`src/rtl/arc4_sched.sv`:
```
// arc4_sched: sequences one ARC4 pass (init -> ksa -> prga) and arbitrates
// the single-port S memory between the active engine and the host port.
// A per-phase watchdog aborts the pass with err=1 if an engine never finishes.
module arc4_sched #(
   parameter int WAIT_LIMIT = 4096,
   parameter bit RUN_PRGA   = 1'b1
) (
   input  logic        clk,
   input  logic        rst_n,
   input  logic        en,
   output logic        rdy,
   input  logic [23:0] key,
   output logic        err,
   output logic [23:0] key_q,
   output logic        init_en,
   output logic        ksa_en,
   output logic        prga_en,
   input  logic        init_rdy,
   input  logic        ksa_rdy,
   input  logic        prga_rdy,
   input  logic [7:0]  init_addr,
   input  logic [7:0]  init_wrdata,
   input  logic        init_wren,
   input  logic [7:0]  ksa_addr,
   input  logic [7:0]  ksa_wrdata,
   input  logic        ksa_wren,
   input  logic [7:0]  prga_addr,
   input  logic [7:0]  prga_wrdata,
   input  logic        prga_wren,
   input  logic [7:0]  host_addr,
   input  logic [7:0]  host_wrdata,
   input  logic        host_wren,
   output logic [7:0]  s_addr,
   output logic [7:0]  s_wrdata,
   output logic        s_wren,
   input  logic [7:0]  rddata
);

   typedef enum logic [2:0] {
      IDLE,
      START_INIT,
      WAIT_INIT,
      START_KSA,
      WAIT_KSA,
      START_PRGA,
      WAIT_PRGA,
      DONE
   } state_e;

   localparam logic [12:0] WDOG_LAST = 13'(WAIT_LIMIT - 1);

   state_e      state_q;
   logic        seen_busy_q;
   logic [12:0] wdog_q;

   logic        cur_rdy;
   logic        wait_done;
   logic        wdog_hit;
   state_e      after_wait;

   // Memory read data is wired straight to the engines and host outside this
   // block; it is only a pass-through port here.
   logic        unused_rddata;
   assign unused_rddata = ^rddata;

   assign rdy = (state_q == IDLE);

   // Select the ready flag of the engine owning the current phase and the
   // state that follows its completion.
   always_comb begin
      cur_rdy    = 1'b0;
      after_wait = DONE;
      case (state_q)
         START_INIT, WAIT_INIT: begin
            cur_rdy    = init_rdy;
            after_wait = START_KSA;
         end
         START_KSA, WAIT_KSA: begin
            cur_rdy    = ksa_rdy;
            after_wait = RUN_PRGA ? START_PRGA : DONE;
         end
         START_PRGA, WAIT_PRGA: begin
            cur_rdy    = prga_rdy;
            after_wait = DONE;
         end
         default: ;
      endcase
   end

   // A phase is only complete once the engine has been seen busy, so a
   // stale ready from before the start pulse cannot end the phase early.
   assign wait_done = cur_rdy && seen_busy_q;
   assign wdog_hit  = (wdog_q == WDOG_LAST);

   // Pass sequencer: start pulses, busy tracking, watchdog and key latch.
   always_ff @(posedge clk or negedge rst_n) begin
      if (!rst_n) begin
         state_q     <= IDLE;
         err         <= 1'b0;
         key_q       <= 24'h0;
         init_en     <= 1'b0;
         ksa_en      <= 1'b0;
         prga_en     <= 1'b0;
         seen_busy_q <= 1'b0;
         wdog_q      <= 13'h0;
      end else begin
         init_en <= 1'b0;
         ksa_en  <= 1'b0;
         prga_en <= 1'b0;
         case (state_q)
            IDLE: begin
               if (en) begin
                  key_q   <= key;
                  err     <= 1'b0;
                  state_q <= START_INIT;
               end
            end
            START_INIT, START_KSA, START_PRGA: begin
               if (cur_rdy) begin
                  init_en     <= (state_q == START_INIT);
                  ksa_en      <= (state_q == START_KSA);
                  prga_en     <= (state_q == START_PRGA);
                  seen_busy_q <= 1'b0;
                  wdog_q      <= 13'h0;
                  state_q     <= state_e'(state_q + 3'd1);
               end
            end
            WAIT_INIT, WAIT_KSA, WAIT_PRGA: begin
               if (!cur_rdy) begin
                  seen_busy_q <= 1'b1;
               end
               if (wait_done) begin
                  state_q <= after_wait;
               end else if (wdog_hit) begin
                  err     <= 1'b1;
                  state_q <= DONE;
               end else begin
                  wdog_q <= wdog_q + 13'd1;
               end
            end
            DONE: begin
               state_q <= IDLE;
            end
            default: begin
               state_q <= IDLE;
            end
         endcase
      end
   end

   // S memory port follows the owner of the current state; everyone else's
   // writes are simply not routed.
   always_comb begin
      s_addr   = host_addr;
      s_wrdata = host_wrdata;
      s_wren   = host_wren;
      case (state_q)
         START_INIT, WAIT_INIT: begin
            s_addr   = init_addr;
            s_wrdata = init_wrdata;
            s_wren   = init_wren;
         end
         START_KSA, WAIT_KSA: begin
            s_addr   = ksa_addr;
            s_wrdata = ksa_wrdata;
            s_wren   = ksa_wren;
         end
         START_PRGA, WAIT_PRGA: begin
            s_addr   = prga_addr;
            s_wrdata = prga_wrdata;
            s_wren   = prga_wren;
         end
         default: ;
      endcase
   end

endmodule
```
`config.mk`:
```
export PLATFORM = asap7
export DESIGN_NAME = arc4_sched
export DESIGN_NICKNAME = d
export VERILOG_FILES = /design/src/rtl/arc4_sched.sv
export SDC_FILE = /design/constraint.sdc
export NUM_CORES = 1
export LEC_CHECK = 0
export ABC_AREA = 1
export BUFFER_PORTS_ARGS = -buffer_cell BUFx2_ASAP7_75t_R
export CORE_ASPECT_RATIO = 0.9
export CORE_MARGIN = 2.5
export CORE_UTILIZATION = 54
export CORNER = BC
export DETAILED_ROUTE_END_ITERATION = 10
export PLACE_DENSITY_LB_ADDON = 0.08
export SKIP_CTS_REPAIR_TIMING = 1
export SYNTH_ARGS = -nofsm -noshare
export SYNTH_HDL_FRONTEND = slang
export SYNTH_SLANG_ARGS = --single-unit
```
`constraint.sdc`:
```
# times in ps, capacitances in fF
create_clock -name clk -period 360 [get_ports clk]
set_input_delay 36 -clock clk [delete_from_list [all_inputs] [get_ports clk]]
set_output_delay 36 -clock clk [all_outputs]
set_load 0.5 [all_outputs]
```
# After elaboration in Yosys (flattened, before gate mapping)

Cells that the tools add are included.

$add $sub $neg: 2
Reduce and logical (&&, ||, !) cells: 14
Multiplexer cells: 27
Equality and inequality tests: 15

Operators with widths:

| operator                                               | number |
|---|---|
| one-hot mux 8 bit (3 select lines)                     | 2 |
| 2-to-1 mux 13 bit                                      | 3 |
| one-hot mux 13 bit (2 select lines)                    | 1 |
| adder 13 x 1 -> 13 bit (second input constant)         | 1 |
| equality test 13 x 12 -> 1 bit (second input constant) | 1 |
| equality test 3 bit (second input constant)            | 4 |
| 2-to-1 mux 3 bit                                       | 4 |
| != test 2 bit (second input constant)                  | 6 |
| one-hot mux 3 bit (4 select lines)                     | 1 |
| 2-to-1 mux 1 bit                                       | 11 |
| AND reduction 4 bit                                    | 2 |
| equality test 3 x 2 -> 1 bit (second input constant)   | 2 |
| one-hot mux 1 bit (3 select lines)                     | 2 |
| one-hot mux 3 bit (2 select lines)                     | 1 |
| AND reduction 3 bit                                    | 2 |
| OR reduction 2 bit                                     | 3 |
| OR reduction 3 bit                                     | 2 |
| one-hot mux 1 bit (2 select lines)                     | 2 |
| nonzero test 2 bit                                     | 2 |
| adder 3 x 1 -> 3 bit (second input constant)           | 1 |
| equality test 3 x 1 -> 1 bit (second input constant)   | 1 |
| logical NOT 3 bit                                      | 1 |
| != test 3 bit (second input constant)                  | 1 |
| AND reduction 2 bit                                    | 1 |
| logical AND 1 bit                                      | 1 |

Input port bits: 106
Register bits: 45
Logic and storage cells: 66
Output and inout port bits: 46

# Logic depth before layout (Yosys ltp)

Gate-level depths: netlist of run 1.

Word-level depth: 6
Depth in mapped cells: 12
Mapped depth without buffers: 11

# Least setup slack after synthesis of run 1

OpenSTA, ideal clock, no wires.

Path type: flip-flop to flip-flop
Start point: register state_q[0]
End point: register wdog_q[2]
Stages on the path, launching flop included: 12
Buffers on the path: 2
Required time: 345.0 ps
Path slack: 135.0 ps
Library setup time: 15.0 ps
Arrival time: 210.0 ps
Period minus slack after synthesis: 225.0 ps
Path through: DFFASRHQNx1 > BUFx12f > OAI21x1 > NOR2x2 > NAND2x2 > NAND2x2 > OAI21x1 > NOR2x2 > NOR2x2 > BUFx12f > NAND3x1 > NAND2x2

Longest elaborated chain between the ends: 6
Elaborated cells between the ends (all ways): 19
Classes of those cells: 9 x eq/ne; 2 x mux; 8 x reduce/logical

Ends and longest elaborated chain:

| what                                        | line    | source |
|---|---|---|
| from (decl)                                 | 52      | `state_e state_q;` |
| from (signal assigned)                      | 125     | `state_q <= state_e'(state_q + 3'd1);` |
| from (signal assigned)                      | 133     | `state_q <= after_wait;` |
| equality test 3 bit (tied with other cells) | 73, 110 |  |
| OR reduction 2 bit                          | 73      | `case (state_q)` |
| one-hot mux 1 bit (3 select lines)          | 73      |  |
| logical AND 1 bit                           | 92      | `assign wait_done = cur_rdy && seen_busy_q;` |
| != test 2 bit (no line)                     | --      |  |
| AND reduction 4 bit (no line)               | --      |  |
| to (signal assigned)                        | 138     | `wdog_q <= wdog_q + 13'd1;` |
| to (decl)                                   | 54      | `logic [12:0] wdog_q;` |

Several ways; a longest one is shown, not always the timed one.
A chain may end at the register's enable or synchronous reset.

# Worst setup path after layout of run 1

Start point: register state_q[0]
End point: output s_wrdata[1]

Longest elaborated chain between the ends: 3
Elaborated cells between the ends (all ways): 10
Classes of those cells: 6 x eq/ne; 1 x mux; 3 x reduce/logical

Ends and longest elaborated chain:

| what                                        | line | source |
|---|---|---|
| equality test 3 bit (tied with other cells) | 157  | `case (state_q)` |
| OR reduction 2 bit                          | 157  |  |
| one-hot mux 8 bit (3 select lines) *        | 157  |  |
| to (decl)                                   | 34   | `output logic [7:0] s_wrdata,` |

Mark *: on every way between the ends. The rest lies on a longest branch, timed or not.

==> results of run 1 <==
[synthesized netlist by cell type]
master,n
AO22x1,15
NAND3x2,1
BUFx4f,1
BUFx2,10
INVx4,1
NOR2x2,5
AO21x1,33
INVx2,6
AOI211x1,1
AND4x1,1
AOI21x1,9
AO32x1,2
TIEHIx1,1
NAND3x1,16
AND2x2,4
DFFASRHQNx1,45
AND3x1,32
XNOR2x2,1
BUFx12f,2
NAND2x1,16
BUFx6f,4
AND2x4,1
BUFx3,2
NAND2x2,18
OAI21x1,24
OR4x1,2
OA21x2,3
AO221x1,17
XOR2x2,1
NOR3x1,2
NOR2x1,19
INVx1,51
[layer usage]
metal	GRT usage (%)	share of wire, %	up-vias
M6	0	0	0
M3	12.8	42	272
M7	0	0	-
M4	3.46	11	107
M2	15.0	35	2069
M5	4.89	11	0
M1	-	-	1483
[flip-flops by register name, summed over array words and instances (netlist names)]
register,cells
key_q,24
wdog_q,13
state_q,3
err,1
init_en,1
ksa_en,1
prga_en,1
seen_busy_q,1
[worst paths after layout]
kind / from / cells past startpoint / to
worst min-delay path: key[15] / 3 / key_q[15]
max in group asynchronous: rst_n / 1 / wdog_q[1]
min in group asynchronous: rst_n / 1 / key_q[5]
worst max register to register: state_q[0] / 9 / wdog_q[6]
worst min register to register: err / 1 / err
worst max-delay path: state_q[0] / 6 / s_wrdata[1]
[where the power goes]
group	internal, W	total, W	switching [W]
Sequential	0.000248	0.000302	0.0000535
Clock	0.0000394	0.000101	0.0000620
Combinational	0.000373	0.000842	0.000469
Total	0.000661	0.00125	0.000584
[worst max-delay path, delay by kind of cell, from the launching register on]
family / cells / cell delay, ps
flops: 1 / 86
compound gates: 2 / 54
simple gates: 3 / 82
buf+inv: 1 / 14
[kinds of logic (layout without fill, tap and decap cells)]
kind of cell / Yosys count / after routing / share of synthesized area (%)
other cells: 1 / 45 / 0.0924
xor+xnor: 2 / 2 / 0.678
simple gates: 117 / 117 / 27.9
buf+inv: 77 / 211 / 10.1
compound gates: 104 / 104 / 25.1
flops: 45 / 45 / 36.1
[area by class of cell]
cell class / count / share of cell area [%]
tap: 64 / 3.09
timing repair buffer: 146 / 17.7
clock inverter: 1 / 0.121
inverter: 58 / 4.42
clock buffer: 6 / 0.991
multi-input combinational: 223 / 42.1
tie: 45 / 3.26
sequential: 45 / 28.3
[through the flow]
stage / utilization [%] / setup slack, ps / cells / hold slack, ps / instance area (um2)
after floorplan: - / 135 / 390 / 19.1 / 49.2
after global placement: 70.3 / 84.0 / 581 / 39.1 / 59.7
after CTS: 71.1 / 43.9 / 588 / 12.9 / 60.3
after global routing: 71.1 / 30.8 / 588 / 9.71 / 60.3
final: 71.1 / 42.2 / 588 / 12.4 / 60.3
after detailed placement: 70.3 / 80.1 / 581 / 39.7 / 59.7
==> out/metrics.cfg, run 1 <==
[critical_path]
end_kind = output pin
crit_path_start_kind = flop
cp.required_ps = 324
cpMostUsedCell = NAND2x1
path_cells = NOR2x1 > NAND2x1 > NAND2x1 > AO22x1 > AO221x1 > BUFx2
critical_path_arrival_ps = 282
max_stage_delay_ps = 86
crit_fanout = 18
critical_path_class = flop to output pin
ff2ff_setup_slack_ps = 70
crit_slowest_cell = DFFASRHQNx1

[routing]
first_iter_violations = 141
wl_m2_um = 441
viasPerCell = 6.69
wl_m3_um = 541
first_pass_iters = 4
wl_um = 1270
vias = 3931
drtAntennaViolNets = 0
drc = 0
wl_m4_um = 144
wl_per_cell_um = 2.16

[finish]
regArea_um2 = 17.1
fill_cells = 507
mostFrequentLayoutCells = BUFx2, INVx1, DFFASRHQNx1, TIEHIx1, AO21x1
drive_gt1_share_pct = 37.0
final_common_cell = BUFx2
antenna_cells = 0
multi_input_area_um2 = 25.4
syn_to_final_growth_pct = 27.5
layout.nets = 630

[timing]
worstMarginPinSlew_ps = 165
hold_viol = 0
fin_crit_ps = 318
setup_violations = 0
period_share_pct = 88.3
rsz0062_at_grt = no
slew_violations = 0
clock-skew-final_ps = 4.51
relSlewSlack_pct = 48.4
fin_setup_tns_ps = 0
fmax_mhz = 3150

[place]
portBuffers = 143
gp_congestion = 0.565
place_hpwl_um = 1030

[pwr]
irDropWorstVdd_uv = 6580
power.density_mw_per_mm2 = 20600
p_leak_nw = 28.1
p_total_w = 0.00125

[yosys]
synthDistinctLibCells = 32
avgSynthCellArea_um2 = 0.137
synth_cells = 346
netlist.top_cell.by_area = DFFASRHQNx1
syn-cell-area_um2 = 47.3
yosys-top-cells-area = DFFASRHQNx1, AO21x1, AND3x1, OAI21x1, NAND2x2
synth_top_area_share_pct = 36.1
synth-seq-area-share_pct = 36.1
yosys_warnings = 1
ys_ff_latch = 45

[clocking]
cts_buffers = 5
clk_latency_ps = 42
cts_tree = built
root_buffer = BUFx2
cts_buffer_depth = 2
path_clk_slew_ps = 31
cts.sinks = 45
cts-htree-levels = 2

[global_route]
grt_util_all_layers_pct = 7.28
grt_overflow = 0
grt_max_degree = 46
grt_pass1_vias = 3694
grt_pass1_wl_um = 1960

[die]
core-area_um2 = 84.9
die_area_um2 = 206
die_y_um = 13.9
dieWidth_um = 14.9
initial_core_util_pct = 55.7
num_rows = 32
io_pins = 152

[outcome]
status = completed

[run]
drv_cap = 0

[hold_path]
hold_class = primary input to flop

Note: power is estimated with default switching activity, not from simulation.
==> run 2: changes to the inputs <==
- HOLD_SLACK_MARGIN: unset -> 3.0
- PLACE_DENSITY: unset -> 0.88
- PLACE_DENSITY_LB_ADDON: 0.08 -> unset
- SKIP_LAST_GASP: unset -> 1
==> out/metrics.cfg, run 2 (synthesized netlist as in run 1, its figures left out) <==
[outcome]
status = completed

[critical_path]
critical_path.top_delay_family = flip-flops
crit_slowest_cell = DFFASRHQNx1
critical_path_arrival_ps = 277  ; -5 ps
end_kind = output pin
crit_fanout = 18  ; unchanged
path_cells = INVx2 > NAND3x1 > NAND2x1 > AO22x1 > AO221x1 > BUFx2
critical_path_class = flop to output pin
critPathBufInv = 2  ; +1
cp.required_ps = 324  ; about the same
max_stage_delay_ps = 74  ; -13 ps
crit_path_start_kind = flop

[clocking]
clk_latency_ps = 41  ; about the same
path_clk_slew_ps = 32  ; about the same
cts.sinks = 45  ; unchanged
cts_buffers = 5  ; unchanged
root_buffer = BUFx2
cts_tree = built
cts-htree-levels = 2  ; unchanged
cts_buffer_depth = 2  ; unchanged

[routing]
drc = 0  ; unchanged
first_pass_iters = 4  ; unchanged
wl_um = 1270  ; -0.31%
drtAntennaViolNets = 0  ; unchanged
vias = 3945  ; +0.36%
viasPerCell = 6.71  ; +0.36%
first_iter_violations = 113  ; -20%
wl_per_cell_um = 2.16  ; -0.31%
wl_m4_um = 142  ; -1.4%
wl_m2_um = 400  ; -9.3%
wl_m3_um = 529  ; -2.2%

[pwr]
power.density_mw_per_mm2 = 20500  ; -0.47%
irDropWorstVdd_uv = 8710  ; +32%
p_leak_nw = 27.9  ; -0.77%

[finish]
regArea_um2 = 17.1  ; unchanged
reg_top3 = key_q (24), wdog_q (13), state_q (3)
antenna_cells = 0  ; unchanged
top_register = key_q
largest_reg_flops = 24  ; unchanged
final_common_cell = BUFx2
multi_input_area_um2 = 25.4  ; unchanged
syn_to_final_growth_pct = 27.2
final_core_util_pct = 70.9  ; -0.17 points
drive_gt1_share_pct = 37.0  ; unchanged
layout.nets = 629  ; -0.16%
fin_cells = 588  ; unchanged
mostFrequentLayoutCells = BUFx2, INVx1, DFFASRHQNx1, TIEHIx1, AO21x1
fill_cells = 433  ; -15%

[timing]
hold_viol = 0  ; unchanged
slew_violations = 0  ; unchanged
setup_ws_ps = 47.5  ; +5.32 ps
relSlewSlack_pct = 51.8  ; +3.4 points
worstMarginPinSlew_ps = 154  ; -10.9 ps
period_share_pct = 86.8  ; -1.5 points
rsz0062_at_grt = no
fin_setup_tns_ps = 0  ; unchanged
clock-skew-final_ps = 3.89  ; -0.623 ps
fmax_mhz = 3200  ; +1.7%
fin_crit_ps = 312  ; -5.32 ps
setup_violations = 0  ; unchanged

[global_route]
grt_util_all_layers_pct = 7.15  ; -0.13 points
grt_pass1_vias = 3748  ; +1.5%
grt_overflow = 0  ; unchanged
grt_max_degree = 46  ; unchanged
grt_pass1_wl_um = 1930  ; -1.7%

[place]
gp_congestion = 0.560  ; -0.97%
dp_cells = 580  ; -0.17%
portBuffers = 143  ; unchanged
place_hpwl_um = 1050  ; +2.2%
place_ws_ps = 82.3  ; +2.17 ps

[die]
num_rows = 32  ; unchanged
core-area_um2 = 84.9  ; unchanged
die_area_um2 = 206  ; unchanged
initial_core_util_pct = 55.7  ; unchanged
io_pins = 152  ; unchanged
dieWidth_um = 14.9  ; unchanged
die_y_um = 13.9  ; unchanged

[hold_path]
hold_class = primary input to flop

[run]
drv_cap = 0  ; unchanged

-- run 2: changes by cell type in the layout (fill, tap and decap cells not counted), sizes merged --
cell  before  now
BUF      152  151
INV       59   60
-- run 2: cell type report --
cell class	instances	area share, %
Multi-Input combinational cell	223	42.2
Clock buffer	6	0.727
Timing Repair Buffer	145	17.6
Inverter	58	4.43
Tap cell	64	3.10
Sequential cell	45	28.3
Tie cell	45	3.27
Clock inverter	2	0.291
-- run 2: worst reg2reg max path, stage delays in order, from the launching register on --
cell and delay, ps:
DFFASRHQNx1 62, NOR2x2 22, NAND3x2 21, INVx2 10, NAND2x2 15, NOR2x1 14, NAND2x1 18, NOR2x2 33
INVx2 49, NAND3x1 21, NAND2x2 10
-- run 2: path summary, 6_finish.rpt --
check                                 from    endpoint  slack [ps]  cells past startpoint
worst max-delay path            state_q[2]   s_addr[2]          48                      6
worst min-delay path               key[21]   key_q[21]          12                      3
worst max register to register   wdog_q[0]   wdog_q[6]          72                     10
worst min register to register         err         err          40                      1
max in group asynchronous            rst_n  wdog_q[10]         307                      1
min in group asynchronous            rst_n   key_q[23]          16                      1
-- run 2: metrics by stage --
step	cell area, um2	hold WS, ps	total power [W]
after floorplan	49.2	19.1	0.000998
after global placement	59.6	39.5	0.00115
after detailed placement	59.6	39.9	0.00116
after CTS	60.2	12.0	0.00125
after global routing	60.2	10.2	0.00129
final	60.2	12.0	0.00124
-- run 2: where the power goes --
| group | total (W) | internal (W) | switching [W] | leakage (nW) |
|---|---|---|---|---|
| Sequential | 0.000291 | 0.000248 | 0.0000424 | 4.88 |
| Clock | 0.0000893 | 0.0000266 | 0.0000628 | 0.391 |
| Combinational | 0.000857 | 0.000373 | 0.000484 | 22.6 |
| Total | 0.00124 | 0.000648 | 0.000589 | 27.9 |
-- run 2: layer usage --
metal  track usage (%)  vias up
M4                2.97      128
M2                13.9     2009
M7                   0        -
M6                   0        0
M5                6.63        4
M3                12.2      322
M1                   -     1482
==> run 3: changes to the inputs <==
- CORE_UTILIZATION: 54 -> 50
- PLACE_DENSITY: 0.88 -> 0.84
- clock period: 360 -> 310 ps (I/O delays scaled with it)
==> out/metrics.cfg, run 3 (synthesized netlist as in run 1, its figures left out) <==
[outcome]
status = completed

[timing]
relSlewSlack_pct = 52.3  ; +0.41 points
rsz0062_at_grt = no
slew_violations = 0  ; unchanged
hold_ws_ps = 6.55  ; -5.42 ps
clock-skew-final_ps = 4.15  ; +0.259 ps
fin_setup_tns_ps = 0  ; unchanged
hold_viol = 0  ; unchanged
worstMarginPinSlew_ps = 153  ; -1.31 ps
period_share_pct = 96.1
fin_crit_ps = 298
setup_violations = 0  ; unchanged
fmax_mhz = 3360

[hold_path]
hold_class = primary input to flop

[routing]
viasPerCell = 6.74  ; +0.52%
first_pass_iters = 4  ; unchanged
first_iter_violations = 101  ; -11%
drtAntennaViolNets = 0  ; unchanged
wl_per_cell_um = 2.18  ; +0.96%
vias = 4033  ; +2.2%
drc = 0  ; unchanged
wl_um = 1300  ; +2.7%

[finish]
drive_gt1_share_pct = 38.0  ; +0.95 points
syn_to_final_growth_pct = 28.8
reg_top3 = key_q (24), wdog_q (13), state_q (3)
largest_reg_flops = 24  ; unchanged
layout.nets = 637  ; +1.3%
top_register = key_q
fin_cells = 598  ; +1.7%
final_cell_area_um2 = 60.9  ; +1.3%
antenna_cells = 0  ; unchanged
final_common_cell = BUFx2
mostFrequentLayoutCells = BUFx2, INVx1, DFFASRHQNx1, TIEHIx1, AO21x1

[critical_path]
max_stage_delay_ps = 64  ; -10 ps
crit_fanout = 18  ; unchanged
critical_path_class = flop to output pin
crit_slowest_cell = DFFASRHQNx1
path_cells = BUFx3 > XNOR2x2 > NOR2x1 > AO22x1 > AO221x1 > BUFx2
critPathBufInv = 2  ; unchanged
critical_path_arrival_ps = 267  ; -10 ps
cp.required_ps = 279  ; -45 ps
crit_path_start_kind = flop
critical_path.top_delay_family = flip-flops
end_kind = output pin

[clocking]
path_clk_slew_ps = 33  ; about the same
cts-htree-levels = 2  ; unchanged
root_buffer = BUFx2
cts_buffers = 5  ; unchanged
clk_latency_ps = 42  ; about the same
cts_tree = built
cts_buffer_depth = 2  ; unchanged
cts.sinks = 45  ; unchanged

[global_route]
grt_pass1_wl_um = 1960  ; +1.8%
grt_overflow = 0  ; unchanged
grt_util_all_layers_pct = 7.12  ; -0.029 points
grt_pass1_vias = 3886  ; +3.7%
grt_max_degree = 46  ; unchanged

[die]
core-area_um2 = 90.9  ; +7.1%
die_y_um = 14.2  ; +2.5%
initial_core_util_pct = 52.0  ; -3.7 points
dieWidth_um = 15.3  ; +2.6%
num_rows = 33  ; +3.1%
die_area_um2 = 217  ; +5.2%
io_pins = 152  ; unchanged

[run]
drv_cap = 0  ; unchanged

[pwr]
p_leak_nw = 28.5  ; +2.2%
irDropWorstVdd_uv = 11000  ; +26%
p_total_w = 0.00147  ; +19%
power.density_mw_per_mm2 = 24100  ; +17%

[place]
portBuffers = 143  ; unchanged
placed_area_um2 = 60.0  ; +0.69%
dp_cells = 586  ; +1.0%
place_hpwl_um = 1090  ; +3.9%
gp_congestion = 0.573  ; +2.5%

## run 3: cell type report
| cell class | instances | area, um2 |
|---|---|---|
| timing repair buffer | 153 | 11.3 |
| clock inverter | 3 | 0.248 |
| multi-input combinational | 223 | 25.4 |
| clock buffer | 5 | 0.365 |
| fill | 482 | 30.0 |
| sequential | 45 | 17.1 |
| tap | 66 | 1.92 |
| tie | 45 | 1.97 |
| inverter | 58 | 2.67 |
## run 3: worst reg2reg max path: stages, from the launching register on
cell and delay, ps:
DFFASRHQNx1 59, BUFx3 21, NAND2x2 11, INVx4 10, NOR2x2 22, NAND2x2 23, NAND2x2 10, OAI21x1 20
NOR2x2 13, NOR2x2 33, NAND3x1 26, NAND2x2 10
## run 3: final timing paths
| check | start | end | slack (ps) | cells after the start |
|---|---|---|---|---|
| max | state_q[1] | s_addr[1] | 12 | 6 |
| min | key[21] | key_q[21] | 7 | 3 |
| max reg2reg | state_q[0] | wdog_q[3] | 39 | 11 |
| min reg2reg | err | err | 41 | 1 |
| max in group asynchronous | rst_n | wdog_q[8] | 265 | 1 |
| min in group asynchronous | rst_n | prga_en | 10 | 1 |
## run 3: per-stage QoR
stage          util (%)  setup slack (ps)
2_1_floorplan         -              85.0
3_3_place_gp       66.0              52.6
3_5_place_dp       66.0              49.1
4_1_cts            66.6              4.99
5_1_grt            67.0              3.36
6_report           67.0              12.0
## run 3: routing by layer
| metal | part of all wire (%) | GRT usage (%) | vias to the layer above | routed length (um) |
|---|---|---|---|---|
| M1 | - | - | 1498 | - |
| M2 | 30 | 13.2 | 2091 | 395 |
| M3 | 44 | 13.1 | 329 | 575 |
| M4 | 12 | 3.20 | 115 | 154 |
| M5 | 14 | 5.86 | 0 | 178 |
| M6 | 0 | 0 | 0 | 0 |
| M7 | 0 | 0 | - | 0 |
## run 3: power by group
group | switching [W] | internal, W
sequential | 0.0000406 | 0.000288
combinational | 0.000583 | 0.000453
clock | 0.0000754 | 0.0000288
